File: src/rtl/mem_port_arbiter.sv
// Memory-port arbiter: registered one-hot grant, round-robin fairness, owner lock and
// bounded-hold preemption. Define MEMARB_FIXED_PRIO_EN for lowest-index-wins priority.
module mem_port_arbiter #(
    parameter int NREQ     = 3,
    parameter int MAX_HOLD = 16
) (
    input  logic                 clk,
    input  logic                 init_n,
    input  logic [NREQ-1:0]      req,
    input  logic [NREQ-1:0]      lock,
    input  logic [32*NREQ-1:0]   req_address,
    input  logic [32*NREQ-1:0]   req_offset,
    input  logic [32*NREQ-1:0]   req_data,
    input  logic [3*NREQ-1:0]    req_mode,
    output logic [NREQ-1:0]      gnt,
    output logic [31:0]          mem_address,
    output logic [31:0]          mem_offset,
    output logic [31:0]          mem_data,
    output logic [2:0]           mem_mode,
    output logic                 busy
);
    localparam int HW = (MAX_HOLD > 2) ? $clog2(MAX_HOLD) : 1;
    localparam logic [HW-1:0] HOLD_LIMIT = HW'((MAX_HOLD == 0) ? 0 : MAX_HOLD - 1);

    generate
        if (NREQ < 2 || NREQ > 8) begin : g_bad_nreq
            $error("mem_port_arbiter: NREQ must be in the range 2..8");
        end
    endgenerate

    typedef enum logic {
        IDLE  = 1'b0,
        OWNED = 1'b1
    } state_t;

    state_t          state_reg, state_next;
    logic [NREQ-1:0] gnt_reg, gnt_next;
    logic [HW-1:0]   hold_cnt_reg, hold_cnt_next;
    logic [NREQ-1:0] others;
    logic [NREQ-1:0] win;
    logic            owner_req;
    logic            owner_lock;
    logic            preempt_ok;

    // The owner is never a candidate, so one arbiter serves idle grant, handoff and preemption.
    assign others     = req & ~gnt_reg;
    assign owner_req  = |(req & gnt_reg);
    assign owner_lock = |(lock & gnt_reg);
    assign preempt_ok = (MAX_HOLD != 0) && (hold_cnt_reg == HOLD_LIMIT) && !owner_lock;

`ifdef MEMARB_FIXED_PRIO_EN
    always_comb begin
        win = '0;
        for (int i = 0; i < NREQ; i++) begin
            if (others[i] && (win == '0)) win[i] = 1'b1;
        end
    end
`else
    localparam int PW = $clog2(NREQ);

    logic [PW-1:0] rr_ptr_reg, rr_ptr_next;
    int            rr_idx;

    always_comb begin
        win    = '0;
        rr_idx = 0;
        for (int off = 0; off < NREQ; off++) begin
            rr_idx = (int'(rr_ptr_reg) + off) % NREQ;
            if (others[rr_idx] && (win == '0)) win[rr_idx] = 1'b1;
        end
    end

    // Any change to a non-zero grant is a new grant; the pointer moves past the winner.
    always_comb begin
        rr_ptr_next = rr_ptr_reg;
        if ((gnt_next != '0) && (gnt_next != gnt_reg)) begin
            for (int i = 0; i < NREQ; i++) begin
                if (gnt_next[i]) rr_ptr_next = (i == NREQ - 1) ? '0 : PW'(i + 1);
            end
        end
    end

    always_ff @(posedge clk or negedge init_n) begin
        if (!init_n) begin
            rr_ptr_reg <= '0;
        end else begin
            rr_ptr_reg <= rr_ptr_next;
        end
    end
`endif

    always_comb begin
        state_next    = state_reg;
        gnt_next      = gnt_reg;
        hold_cnt_next = hold_cnt_reg;
        case (state_reg)
            IDLE: begin
                if (|req) begin
                    gnt_next      = win;
                    hold_cnt_next = '0;
                    state_next    = OWNED;
                end
            end
            OWNED: begin
                if (!owner_req) begin
                    hold_cnt_next = '0;
                    if (|others) begin
                        gnt_next = win;
                    end else begin
                        gnt_next   = '0;
                        state_next = IDLE;
                    end
                end else if (|others) begin
                    if (preempt_ok) begin
                        gnt_next      = win;
                        hold_cnt_next = '0;
                    end else if (hold_cnt_reg != HOLD_LIMIT) begin
                        hold_cnt_next = hold_cnt_reg + HW'(1);
                    end
                end else begin
                    hold_cnt_next = '0;
                end
            end
            default: begin
                state_next    = IDLE;
                gnt_next      = '0;
                hold_cnt_next = '0;
            end
        endcase
    end

    always_ff @(posedge clk or negedge init_n) begin
        if (!init_n) begin
            state_reg    <= IDLE;
            gnt_reg      <= '0;
            hold_cnt_reg <= '0;
        end else begin
            state_reg    <= state_next;
            gnt_reg      <= gnt_next;
            hold_cnt_reg <= hold_cnt_next;
        end
    end

    // AND-OR mux keyed by the registered grant: no grant yields all-zero outputs.
    logic [31:0] addr_sel [NREQ];
    logic [31:0] offs_sel [NREQ];
    logic [31:0] data_sel [NREQ];
    logic [2:0]  mode_sel [NREQ];

    genvar gi;
    generate
        for (gi = 0; gi < NREQ; gi++) begin : g_mux
            assign addr_sel[gi] = gnt_reg[gi] ? req_address[32*gi +: 32] : 32'd0;
            assign offs_sel[gi] = gnt_reg[gi] ? req_offset[32*gi +: 32]  : 32'd0;
            assign data_sel[gi] = gnt_reg[gi] ? req_data[32*gi +: 32]    : 32'd0;
            assign mode_sel[gi] = gnt_reg[gi] ? req_mode[3*gi +: 3]      : 3'd0;
        end
    endgenerate

    always_comb begin
        mem_address = '0;
        mem_offset  = '0;
        mem_data    = '0;
        mem_mode    = '0;
        for (int i = 0; i < NREQ; i++) begin
            mem_address = mem_address | addr_sel[i];
            mem_offset  = mem_offset  | offs_sel[i];
            mem_data    = mem_data    | data_sel[i];
            mem_mode    = mem_mode    | mode_sel[i];
        end
    end

    assign gnt  = gnt_reg;
    assign busy = |gnt_reg;

endmodule

File: config.mk
export PLATFORM = asap7
export DESIGN_NAME = mem_port_arbiter
export DESIGN_NICKNAME = d
export VERILOG_FILES = /design/src/rtl/mem_port_arbiter.sv
export SDC_FILE = /design/constraint.sdc
export NUM_CORES = 1
export LEC_CHECK = 0
export BUFFER_PORTS_ARGS = -buffer_cell BUFx2_ASAP7_75t_R
export CAP_MARGIN = 20
export CELL_PAD_IN_SITES_DETAIL_PLACEMENT = 1
export CELL_PAD_IN_SITES_GLOBAL_PLACEMENT = 2
export CORE_ASPECT_RATIO = 1.2
export CORE_MARGIN = 2.5
export CORE_UTILIZATION = 14
export CORNER = BC
export DETAILED_ROUTE_END_ITERATION = 10
export PLACE_DENSITY_LB_ADDON = 0.1
export SYNTH_ARGS = -nofsm -noshare
export SYNTH_HDL_FRONTEND = slang
export SYNTH_SLANG_ARGS = --single-unit
export TNS_END_PERCENT = 20
File: constraint.sdc
# times in ps, capacitances in fF
create_clock -name clk -period 240 [get_ports clk]
set_input_delay 36 -clock clk [delete_from_list [all_inputs] [get_ports clk]]
set_output_delay 36 -clock clk [all_outputs]
set_load 1 [all_outputs]
Word-level counts from Yosys, hierarchy flattened
Cells that the tools add are included.
{ "op_classes": {"addsub": 3, "div": 3, "n_lt_le_gt_ge": 6, "n_eq_ne": 5, "muxes": 49, "n_bitwise": 15, "n_reduce_logical": 18} }
{ "op_table": {"columns": ["op", "n"], "rows": [
  ["$mux W32", 9],
  ["$or A32 B32 Y32", 6],
  ["$ge A32 B1 Y1 const B", 3],
  ["$lt A32 B4 Y1 const B", 3],
  ["$mod A32 B3 Y32 const B", 2],
  ["$mux W3", 11],
  ["$mod A3 B3 Y32 const B", 1],
  ["$mux W4", 5],
  ["$reduce_or A3 Y1", 5],
  ["$mux W1", 12],
  ["$or A3 B3 Y3", 4],
  ["$and A3 B3 Y3", 3],
  ["$pmux W4 S2", 1],
  ["$logic_and A1 B1 Y1", 7],
  ["$bmux W1 S2", 3],
  ["$demux W1 S2", 3],
  ["$logic_not A3 Y1", 2],
  ["$mux W2", 3],
  ["$pmux W3 S2", 1],
  ["$ne A5 B4 Y1 const B", 1],
  ["$add A4 B1 Y4 const B", 1],
  ["$eq A4 B4 Y1 const B", 1],
  ["$ne A4 B4 Y1 const B", 1],
  ["$reduce_and A2 Y1", 2],
  ["other kinds (9)", 9]
]} }
{ "totals": {"reg_bits": 10, "word_cells": 103} }

Longest topological paths before layout
Gate-level depths: netlist (run 1).
{ "logic_depth": {"ltp_word": 19, "depth_mapped": 9} }

Least setup slack after synthesis (run 1)
No wires, ideal clock.
{ "synth_timing": {"path_type": "register -> register", "start": "reg state_reg", "end": "reg rr_ptr_reg[1]", "setup_time_ps": 14.8, "arrival_time_ps": 212.2, "required_ps": 225.2, "path_slack_ps": 13.0, "stages_incl_launch_ff": 9, "n_path_buf": 1, "synth_period_minus_slack_ps": 227.0, "path_cell_list": "DFFASRHQNx1 > INVx1 > OR2x2 > BUFx6f > OA21x2 > OA31x2 > AO22x1 > AND5x1 > AO221x2"} }
{ "synth_between": {"elab_chain_cells": 5, "word_cells_on_any_way": 8} }
{ "synth_rtl": {"columns": ["item", "line", "text"], "rows": [
  ["start, declared", "36", "state_t state_reg, state_next;"],
  ["start signal, assigned", "138", "state_reg <= state_next;"],
  ["$not A1 Y1", null, null],
  ["$pmux W3 S2 *", "96", "case (state_reg)"],
  ["$ne A3 B3 Y1 / $reduce_bool A3 Y1 (equally long branches)", null, null],
  ["$logic_and A1 B1 Y1", "76", "if ((gnt_next != '0) && (gnt_next != gnt_reg)) begin"],
  ["$reduce_and A2 Y1 (no source line)", null, null],
  ["end signal, assigned", "87", "rr_ptr_reg <= rr_ptr_next;"],
  ["end, declared", "61", "logic [PW-1:0] rr_ptr_reg, rr_ptr_next;"]
]} }
Mark *: on every way between the ends. The rest lies on a longest branch, timed or not.
A chain may end at the register's enable or synchronous reset.

Worst setup path in the final report (run 1)
{ "layout_timing": {"start": "reg gnt_reg[0], in the netlist gnt[0]", "end": "out mem_address[10]"} }
{ "layout_between": {"elab_chain_cells": 3} }
{ "layout_rtl": {"columns": ["item", "line", "text"], "rows": [
  ["start, declared", "37", "logic [NREQ-1:0] gnt_reg, gnt_next;"],
  ["start signal, assigned", "139", "gnt_reg <= gnt_next;"],
  ["$mux W32", "153", "assign addr_sel[gi] = gnt_reg[gi] ? req_address[32*gi +: 32] : 32'd0;"],
  ["$or A32 B32 Y32 (2 in a row)", "166", "mem_address = mem_address | addr_sel[i];"],
  ["end, declared", "16", "output logic [31:0] mem_address,"]
]} }
No other way between the ends.

==> results of run 1 <==
==> metal layers <==
metal  global-route usage  wire (um)  vias to the layer above
M3                 0.1443       1197                      611
M4                0.09011        662                      238
M5                0.06787        479                        2
M1                      -          -                     1902
M7                      0          0                        -
M2                 0.1447        973                     2965
M6                      0          0                        0
==> report_power, final <==
| group | internal, W | total (W) | switching [W] |
|---|---|---|---|
| clock | 0.0000298 | 0.0000514 | 0.0000215 |
| combinational | 0.00113 | 0.00199 | 0.000856 |
| sequential | 0.0000854 | 0.000108 | 0.0000225 |
==> stage by stage <==
stage / std cells / power (W) / hold WS (ps) / TNS, ps
2_1_floorplan: 238 / 0.001292 / 19.10 / 0
3_3_place_gp: 741 / 0.002053 / 40.49 / 0
3_5_place_dp: 741 / 0.002040 / 40.40 / 0
4_1_cts: 745 / 0.002104 / 0.8793 / 0
5_1_grt: 750 / 0.002256 / 1.732 / -670.5
6_report: 750 / 0.002149 / 0.7187 / -234.2
==> cells in the mapped netlist, types with 3 or more instances <==
master       instances  area [um^2]
NAND2x1              5       0.4374
AO22x1               3       0.3937
BUFx2               33        2.406
OR2x2                4       0.3499
BUFx6f               3       0.4374
INVx1               12       0.5249
AO21x1               4       0.3499
AO222x2            101        17.67
NOR2x1               5       0.4374
OAI21x1              4       0.4666
OR3x1                5       0.4374
AND3x1               5       0.4374
OA21x2               6       0.6124
DFFASRHQNx1         10        3.791
==> path summary, 6_finish.rpt <==
check	start	end	depth (start not counted)
setup reg to reg	gnt[0]	rr_ptr_reg[1]	8
max in group asynchronous	init_n	rr_ptr_reg[0]	1
setup / recovery	gnt[0]	mem_address[10]	4
min in group clk	req[0]	state_reg	2
hold reg to reg	hold_cnt_reg[3]	hold_cnt_reg[3]	1
hold / removal	init_n	hold_cnt_reg[1]	1
==> cell families (layout without fill, tap and decap cells) <==
family / count (synthesis) / in the layout / synth area share
AO/OA/AOI/OAI: 129 / 129 / 0.6514
XOR/XNOR: 1 / 1 / 0.004955
adder cells (fa/ha/maj): 2 / 2 / 0.008108
buffers and inverters: 50 / 442 / 0.1077
flip-flops: 10 / 10 / 0.1171
other: 1 / 10 / 0.001351
AND/OR/NAND/NOR: 36 / 36 / 0.1095
==> area by class of cell <==
| cell class | instances | share of cell area |
|---|---|---|
| multi-input combinational | 168 | 0.3790 |
| tie | 10 | 0.006618 |
| inverter | 14 | 0.01015 |
| tap | 120 | 0.05295 |
| sequential | 10 | 0.05736 |
| timing repair buffer | 425 | 0.4893 |
| clock buffer | 3 | 0.004633 |
==> what timing repair did <==
| action | in CTS | in global routing |
|---|---|---|
| setup buffers | 1 | 2 |
| pin swaps | 1 | 7 |
| cloned | 0 | 3 |
| gates resized for setup | 7 | 14 |
| hold buffers | 0 | 0 |
| endpoints found under the setup margin | 79 | 100 |
==> impl_results.md, run 1 <==
* MaxCap Viol Count at 0
* Multi-input gate area at 25.05 um^2
* Worst hold path class: in2async
* First-pass GRT wire length at 4.151 mm
* Detail Placement HPWL at 2.857 mm
* CTS tree: built
* RSZ-0062 raised after global routing: true
* Longest Clk Path Bufs at 2
* WP buf/inv at 3
* CTS root buffer: BUFx4
* Pwr/cell area at 32,520 nW/um^2
* Ports at 408
* WP data required at 204 ps
* Row count at 60
* Core ar. at 223.9 um^2
* CP Cell Sequence: INVx2 -> BUFx16f -> AO222x2 -> BUFx3
* Clock sink count at 10
* Most common cell after layout, fill and taps aside: BUFx2
* Max VDD drop at 9181 uV
* Fillers at 1,356
* Post-route DRC at 0
* Reg clk slew, reported paths at 11 ps
* Critical Path AT at 214 ps
* Share of layout cells above drive strength 1 at 0.8873
* Largest net degree at the start of global routing at 103
* Die Span Y at 21.66 um
* Pre-CTS setup slack at 16.04 ps
* Area growth syn-to-layout at 104.2%
* Tmin final at 250.3 ps
* WL/cell at 4.416 um
* R2r setup slk at 2 ps
* Slew Limit Fails at 0
* Port Buffers at 407
* Final GP Congestion at 0.5587
* Iter 0 DRT Violations at 120
* Via count at 5,718
* Ys Warns at 1
* Number of setup violations in the final report at 45
* Routed Antenna Nets at 0
* Final Hold Viols at 0
* GRT overflow at 0
* FMAX at 3995 MHz
* Final wirelength at 3.312 mm
* CP Capture Type: output pin
* Worst-path fanout max at 83
* Max reg flops at 4
* Inserted Clock Buffers at 3
* Post-synthesis cell type count at 36
* Leakage at 37.24 nW
* Most frequent cells in the layout: BUFx2, AO222x2, BUFx3
* Outcome: complete, but fails checks
* Die width at 18.88 um
* Seq/Total Area, Yosys at 0.1171
* Crit Path Class: reg2out
* Die area at 408.9 um^2
* Dominant synthesized flop cell: DFFASRHQNx1
* Initial Utilization at 0.1445
* CP max-delay cell: DFFASRHQNx1
* Setup Skew at 0.9710 ps
* Mapped cell area at 32.37 um^2
* Register bit total from synthesis at 10
* Avg Inst Size Synth at 0.1413 um^2
* Worst slew pin tran at 119.2 ps
* Placed Instance Area at 64.33 um^2
* Nets at 937
* Critical Path Max Stage Delay at 48 ps
* Reg area at 3.791 um^2
* Post-Layout Inst Area at 66.09 um^2
* DR vias/cell at 7.624
* Worst slew margin at 0.6274
* Worst-skew pair later-pin latency at 36 ps
* CP top delay family: flip-flops
* CTS H-Tree Depth at 1
* Final cell utilization of the core at 0.2951
* Vias in the first global route at 4,961
* Failing checks: setup timing
* Overall global routing resource usage at 0.08858
* Ant diodes at 0
* Cells after synthesis at 229
* TritonRoute pass-1 iters at 3
* Fin crit share at 1.043
* Post-synth ARST share at 1.000
* Smallest setup slack after layout at -10.30 ps
* Type of origin of the critical path: flop
Note: power is estimated with default switching activity, not from simulation.
==> inputs of run 2 (changes only) <==
--- a/config.mk
+++ b/config.mk
@@ -15,6 +15,7 @@
 export CORNER = BC
 export DETAILED_ROUTE_END_ITERATION = 10
 export PLACE_DENSITY_LB_ADDON = 0.1
+export SKIP_LAST_GASP = 1
 export SYNTH_ARGS = -nofsm -noshare
 export SYNTH_HDL_FRONTEND = slang
 export SYNTH_SLANG_ARGS = --single-unit
==> constraint.sdc (replaced) <==
# times in ps, capacitances in fF
create_clock -name clk -period 240 [get_ports clk]
set_input_delay 48 -clock clk [delete_from_list [all_inputs] [get_ports clk]]
set_output_delay 48 -clock clk [all_outputs]
set_load 1 [all_outputs]
==> run 2 against run 1 <==
The flow now finishes without violations. Largest cell class unchanged. Die area is the same. Power grew 7.5%. Register-to-register slack gained 2 ps. Combinational power grew 7%. Flip-flop and latch count is the same. Worst hold slack gained 11 ps. Setup slack gained 14 ps. Critical path depth is the same. First-iteration DRC count grew 27%. Sequential share of layout area shrank 0.20 points.
==> impl_results.md, run 2 (synthesis gave the netlist of run 1 again) <==
* Worst-path fanout max at 26
* Via count at 5,668
* Fin crit share at 0.9852
* TritonRoute pass-1 iters at 3
* Final GP Congestion at 0.5487
* Reg area at 3.791 um^2
* Critical Path Max Stage Delay at 45 ps
* CP Cell Sequence: INVx2 -> BUFx16f -> AO222x2 -> BUFx2
* Port Buffers at 407
* Ant diodes at 0
* Crit Path Class: reg2out
* CP Depth at 4
* Worst slew pin tran at 42.07 ps
* Wire length on M2 at 946 um
* Routed Antenna Nets at 0
* DR WL M3 at 1.263 mm
* Post-route DRC at 0
* First-pass GRT wire length at 4.251 mm
* Final Power at 0.002311 W
* Tmin final at 236.4 ps
* Worst-skew pair later-pin latency at 36 ps
* CP top delay family: buffers and inverters
* Iter 0 DRT Violations at 152
* Inserted Clock Buffers at 3
* Initial Utilization at 0.1445
* Die area at 408.9 um^2
* DR WL M4 at 741 um
* Die Span Y at 21.66 um
* Reg clk slew, reported paths at 12 ps
* Longest Clk Path Bufs at 2
* Nets at 947
* CTS tree: built
* Detail Placement HPWL at 2.869 mm
* Area growth syn-to-layout at 111.7%
* Most common cell after layout, fill and taps aside: BUFx2
* Setup Skew at 1.019 ps
* R2r setup slk at 4 ps
* CP max-delay cell: DFFASRHQNx1
* Largest net degree at the start of global routing at 75
* Max reg flops at 4
* Number of setup violations in the final report at 0
* WP buf/inv at 3
* MaxCap Viol Count at 0
* Vias in the first global route at 4,950
* Worst slew margin at 0.8685
* DR vias/cell at 7.448
* FMAX at 4229 MHz
* Critical Path AT at 188 ps
* RSZ-0062 raised after global routing: true
* Ports at 408
* Reg2Reg Depth at 8
* Die width at 18.88 um
* Fillers at 1,390
* Row count at 60
* WL/cell at 4.503 um
* Final Hold Viols at 0
* WP data required at 192 ps
* Post-Layout Inst Area at 68.53 um^2
* Multi-input gate area at 25.05 um^2
* Outcome: completed
* GRT overflow at 0
* Type of origin of the critical path: flop
* Overall global routing resource usage at 0.09066
* CP Capture Type: output pin
* CTS H-Tree Depth at 1
* CTS root buffer: BUFx4
* Placed Instance Area at 64.62 um^2
* Clock sink count at 10
* Most frequent cells in the layout: BUFx2, AO222x2, BUFx3
* Share of layout cells above drive strength 1 at 0.8892
* Max VDD drop at 7381 uV
* Core ar. at 223.9 um^2
* Slew Limit Fails at 0
* Leakage at 39.92 nW
* Worst hold path class: in2async
* Pwr/cell area at 33,730 nW/um^2
* Final wirelength at 3.427 mm
## run 2: repair_timing
item | CTS | global route
gates resized for setup | 10 | 22
setup buffers | 3 | 3
hold buffers | 0 | 0
endpoints found under the setup margin | 99 | 100
gates cloned | 2 | 8
pin swaps | 1 | 14
## run 2: cell type report
cell class,count,area share
sequential,10,0.05532
tie,10,0.006383
timing repair inverter,1,0.001064
multi-input combinational,168,0.3655
clock buffer,4,0.007021
tap,120,0.05106
inverter,14,0.01000
timing repair buffer,434,0.5036
## run 2: worst paths after layout
path,from,endpoint
min,init_n,hold_cnt_reg[3]
max reg2reg,gnt[1],rr_ptr_reg[1]
min in group clk,hold_cnt_reg[2],hold_cnt_reg[2]
max,gnt[0],mem_data[11]
min reg2reg,hold_cnt_reg[2],hold_cnt_reg[2]
max in group asynchronous,init_n,rr_ptr_reg[0]
## run 2: routing by layer
metal / GRT usage / vias to the layer above
M7: 0 / -
M6: 0 / 2
M5: 0.06767 / 4
M4: 0.1061 / 246
M3: 0.1476 / 603
M2: 0.1374 / 2890
M1: - / 1923
## run 2: power by group
group / total [W] / leakage [nW] / internal, W / switching (W)
combinational: 0.00213 / 38.4 / 0.00123 / 0.000899
sequential: 0.000105 / 1.10 / 0.0000853 / 0.0000192
clock: 0.0000729 / 0.381 / 0.0000484 / 0.0000245
total: 0.00231 / 39.9 / 0.00137 / 0.000943
## run 2: worst register-to-register path: stages (launching register included)
cell and delay (ps):
DFFASRHQNx1 45, BUFx6f 18, INVx4 11, AO222x2 40, NOR3x1 17, OA31x2 23
AO22x1 22, AND5x1 31, AO221x2 17
## run 2: stage by stage
stage	instances	hold slack (ps)	TNS [ps]	utilization	setup slack [ps]
final	761	11.70	0	0.3060	3.557
after global routing	761	12.15	-41.31	0.3060	-3.131
after CTS	750	12.55	-27.39	0.2956	-1.838
after detailed placement	741	43.47	0	0.2885	9.858
after global placement	741	43.10	0	0.2885	10.77
after floorplan	238	31.10	0	-	12.97
==> inputs of run 3 (changes only) <==
--- a/config.mk
+++ b/config.mk
@@ -11,7 +11,7 @@
 export CELL_PAD_IN_SITES_GLOBAL_PLACEMENT = 2
 export CORE_ASPECT_RATIO = 1.2
 export CORE_MARGIN = 2.5
-export CORE_UTILIZATION = 14
+export CORE_UTILIZATION = 15
 export CORNER = BC
 export DETAILED_ROUTE_END_ITERATION = 10
 export PLACE_DENSITY_LB_ADDON = 0.1
==> constraint.sdc (replaced) <==
# times in ps, capacitances in fF
create_clock -name clk -period 290 [get_ports clk]
set_input_delay 58 -clock clk [delete_from_list [all_inputs] [get_ports clk]]
set_output_delay 58 -clock clk [all_outputs]
set_load 1 [all_outputs]
==> run 3 against run 2 <==
The run now ends with setup timing unresolved. Register-to-register slack better by 47 ps. Clock power shrank 42%. Global-route usage increased by 0.18 points. Clock skew up 0.15 ps. Setup slack lost 6.1 ps. Final area down 5.3%. Via count shrank 1.4%. Critical path depth unchanged. Final cell count down 2.8%. Utilization up 0.46 points. Routed wire length fell by 6.6%.
==> impl_results.md, run 3 (synthesis gave the netlist of run 1 again) <==
* Outcome: complete, but fails checks
* Failing checks: setup timing
* Routed Antenna Nets at 0
* Clock sink count at 10
* CP max-delay cell: AO222x2
* Worst hold path class: in2async
* Pwr/cell area at 26,630 nW/um^2
* Vias in the first global route at 5,066
* Worst-skew pair later-pin latency at 36 ps
* CP top delay family: compound AO/OA/AOI/OAI gates
* Ports at 408
* WL/cell at 4.327 um
* Most frequent cells in the layout: BUFx2, AO222x2, INVx1
* Sw frac at 0.4211
* Clock share of power at 0.024
* Crit path from: gnt[2]
* Sequential power share at 0.055
* Port Buffers at 407
* Initial Utilization at 0.1550
* DR vias/cell at 7.553
* Row count at 58
* Core ar. at 208.9 um^2
* Most common cell after layout, fill and taps aside: BUFx2
* CP Depth at 4
* First-pass GRT wire length at 4.158 mm
* Inserted Clock Buffers at 3
* Final Power at 0.001728 W
* CTS root buffer: BUFx4
* Final GP Congestion at 0.5765
* Largest net degree at the start of global routing at 97
* Post-route DRC at 0
* Reg2reg end: rr_ptr_reg[1]
* CTS tree: built
* Internal cell power at 0.001000 W
* Worst-path fanout max at 63
* Worst setup path end: mem_address[29]
* Leakage at 35.97 nW
* Critical Path AT at 234 ps
* Die Span Y at 21.09 um
* Detail Placement HPWL at 2.843 mm
* Share of layout cells above drive strength 1 at 0.8862
* Via count at 5,589
* Final Hold Viols at 0
* Worst slew pin tran at 131.4 ps
* Final wirelength at 3.202 mm
* Reg clk slew, reported paths at 11 ps
* MaxCap Viol Count at 0
* Slew Limit Fails at 0
* Die area at 388.3 um^2
* Reg2Reg Depth at 8
* GRT busiest layer: M3
* CTS H-Tree Depth at 1
* Setup Skew at 1.164 ps
* Setup_tns at -2.494 ps
* M2 Track Usage GR at 0.1463
* Pre-CTS setup slack at 39.62 ps
* Number of setup violations in the final report at 1
* Type of origin of the critical path: flop
* R2r setup slk at 51 ps
* Die width at 18.41 um
* Net switching power at 0.0007274 W
* Final cell utilization of the core at 0.3106
* Nets at 931
* GRT overflow at 0
* Hold_buf cts at 0
* Max reg flops at 4
* Smallest setup slack after layout at -2.494 ps
* TritonRoute pass-1 iters at 4
* Tmin final at 292.5 ps
* Area growth syn-to-layout at 100.4%
* Critical Path Max Stage Delay at 56 ps
* CP Cell Sequence: INVx2 -> BUFx10 -> AO222x2 -> BUFx2
* Worst slew margin at 0.5893
* M3 Resource Use GR at 0.1509
* Overall global routing resource usage at 0.09245
* Iter 0 DRT Violations at 99
* Max VDD drop at 5156 uV
* WP data required at 232 ps
* Reg2reg start: gnt[2]
* Fillers at 1,315
* M4 Resource Use GR at 0.09041
* Ant diodes at 0
* FMAX at 3419 MHz
* Longest Clk Path Bufs at 2
* CP Capture Type: output pin
* Fin crit share at 1.009
* Crit Path Class: reg2out
* Comb pwr share at 0.921
* WP buf/inv at 3
run 3: cell count changes in the layout (fill, tap and decap cells not counted):
| cell | delta |
|---|---|
| BUFx6f | -3 |
| INVx2 | +1 |
| BUFx3 | -10 |
| BUFx16f | -4 |
| BUFx2 | +8 |
| BUFx4f | -1 |
| INVx3 | -1 |
| INVx4 | -1 |
| BUFx12f | -3 |
| BUFx8 | -3 |
run 3: layer usage:
layer  wire length (um)  vias to the layer above
M5                  475                        0
M6                    0                        0
M7                    0                        -
M2                  878                     2825
M1                    -                     1890
M3                 1186                      607
M4                  661                      267
run 3: worst min path at each step:
stage	start	to	slack, ps
after CTS	init_n	hold_cnt_reg[1]	23
after global routing	init_n	hold_cnt_reg[0]	23
final	init_n	hold_cnt_reg[1]	22
after detailed placement	hold_cnt_reg[2]	hold_cnt_reg[2]	43
after global placement	hold_cnt_reg[3]	hold_cnt_reg[3]	43
after floorplan	hold_cnt_reg[2]	hold_cnt_reg[2]	40
run 3: cell type report:
cell class,instances,area [um^2],share of cell area
Clock buffer,3,0.3062,0.004720
Inverter,14,0.6561,0.01011
Multi-Input combinational cell,168,25.05,0.3862
Sequential cell,10,3.791,0.05844
Tap cell,116,3.383,0.05215
Tie cell,10,0.4374,0.006743
Timing Repair Buffer,419,31.24,0.4817
run 3: per-stage QoR:
stage          instances  hold WS, ps  area, um^2
6_report             740        21.54       64.87
3_5_place_dp         732        43.10       64.06
2_1_floorplan        238        40.43       32.76
3_3_place_gp         732        42.81       64.06
4_1_cts              735        22.86       64.37
5_1_grt              740        22.90       64.87
run 3: power by group through the flow:
stage / Combinational (W) / Sequential [W] / Clock, W
floorplan: 0.000975 / 0.0000948 / 0
global placement: 0.00159 / 0.000101 / 0
detailed placement: 0.00158 / 0.000101 / 0
CTS: 0.00158 / 0.000100 / 0.0000430
global route: 0.00167 / 0.0000965 / 0.0000446
finish: 0.00159 / 0.0000949 / 0.0000422
run 3: timing repair:
item,in CTS,in global routing
setup buffers,0,5
setup endpoints to repair,0,76
resized for setup,0,2
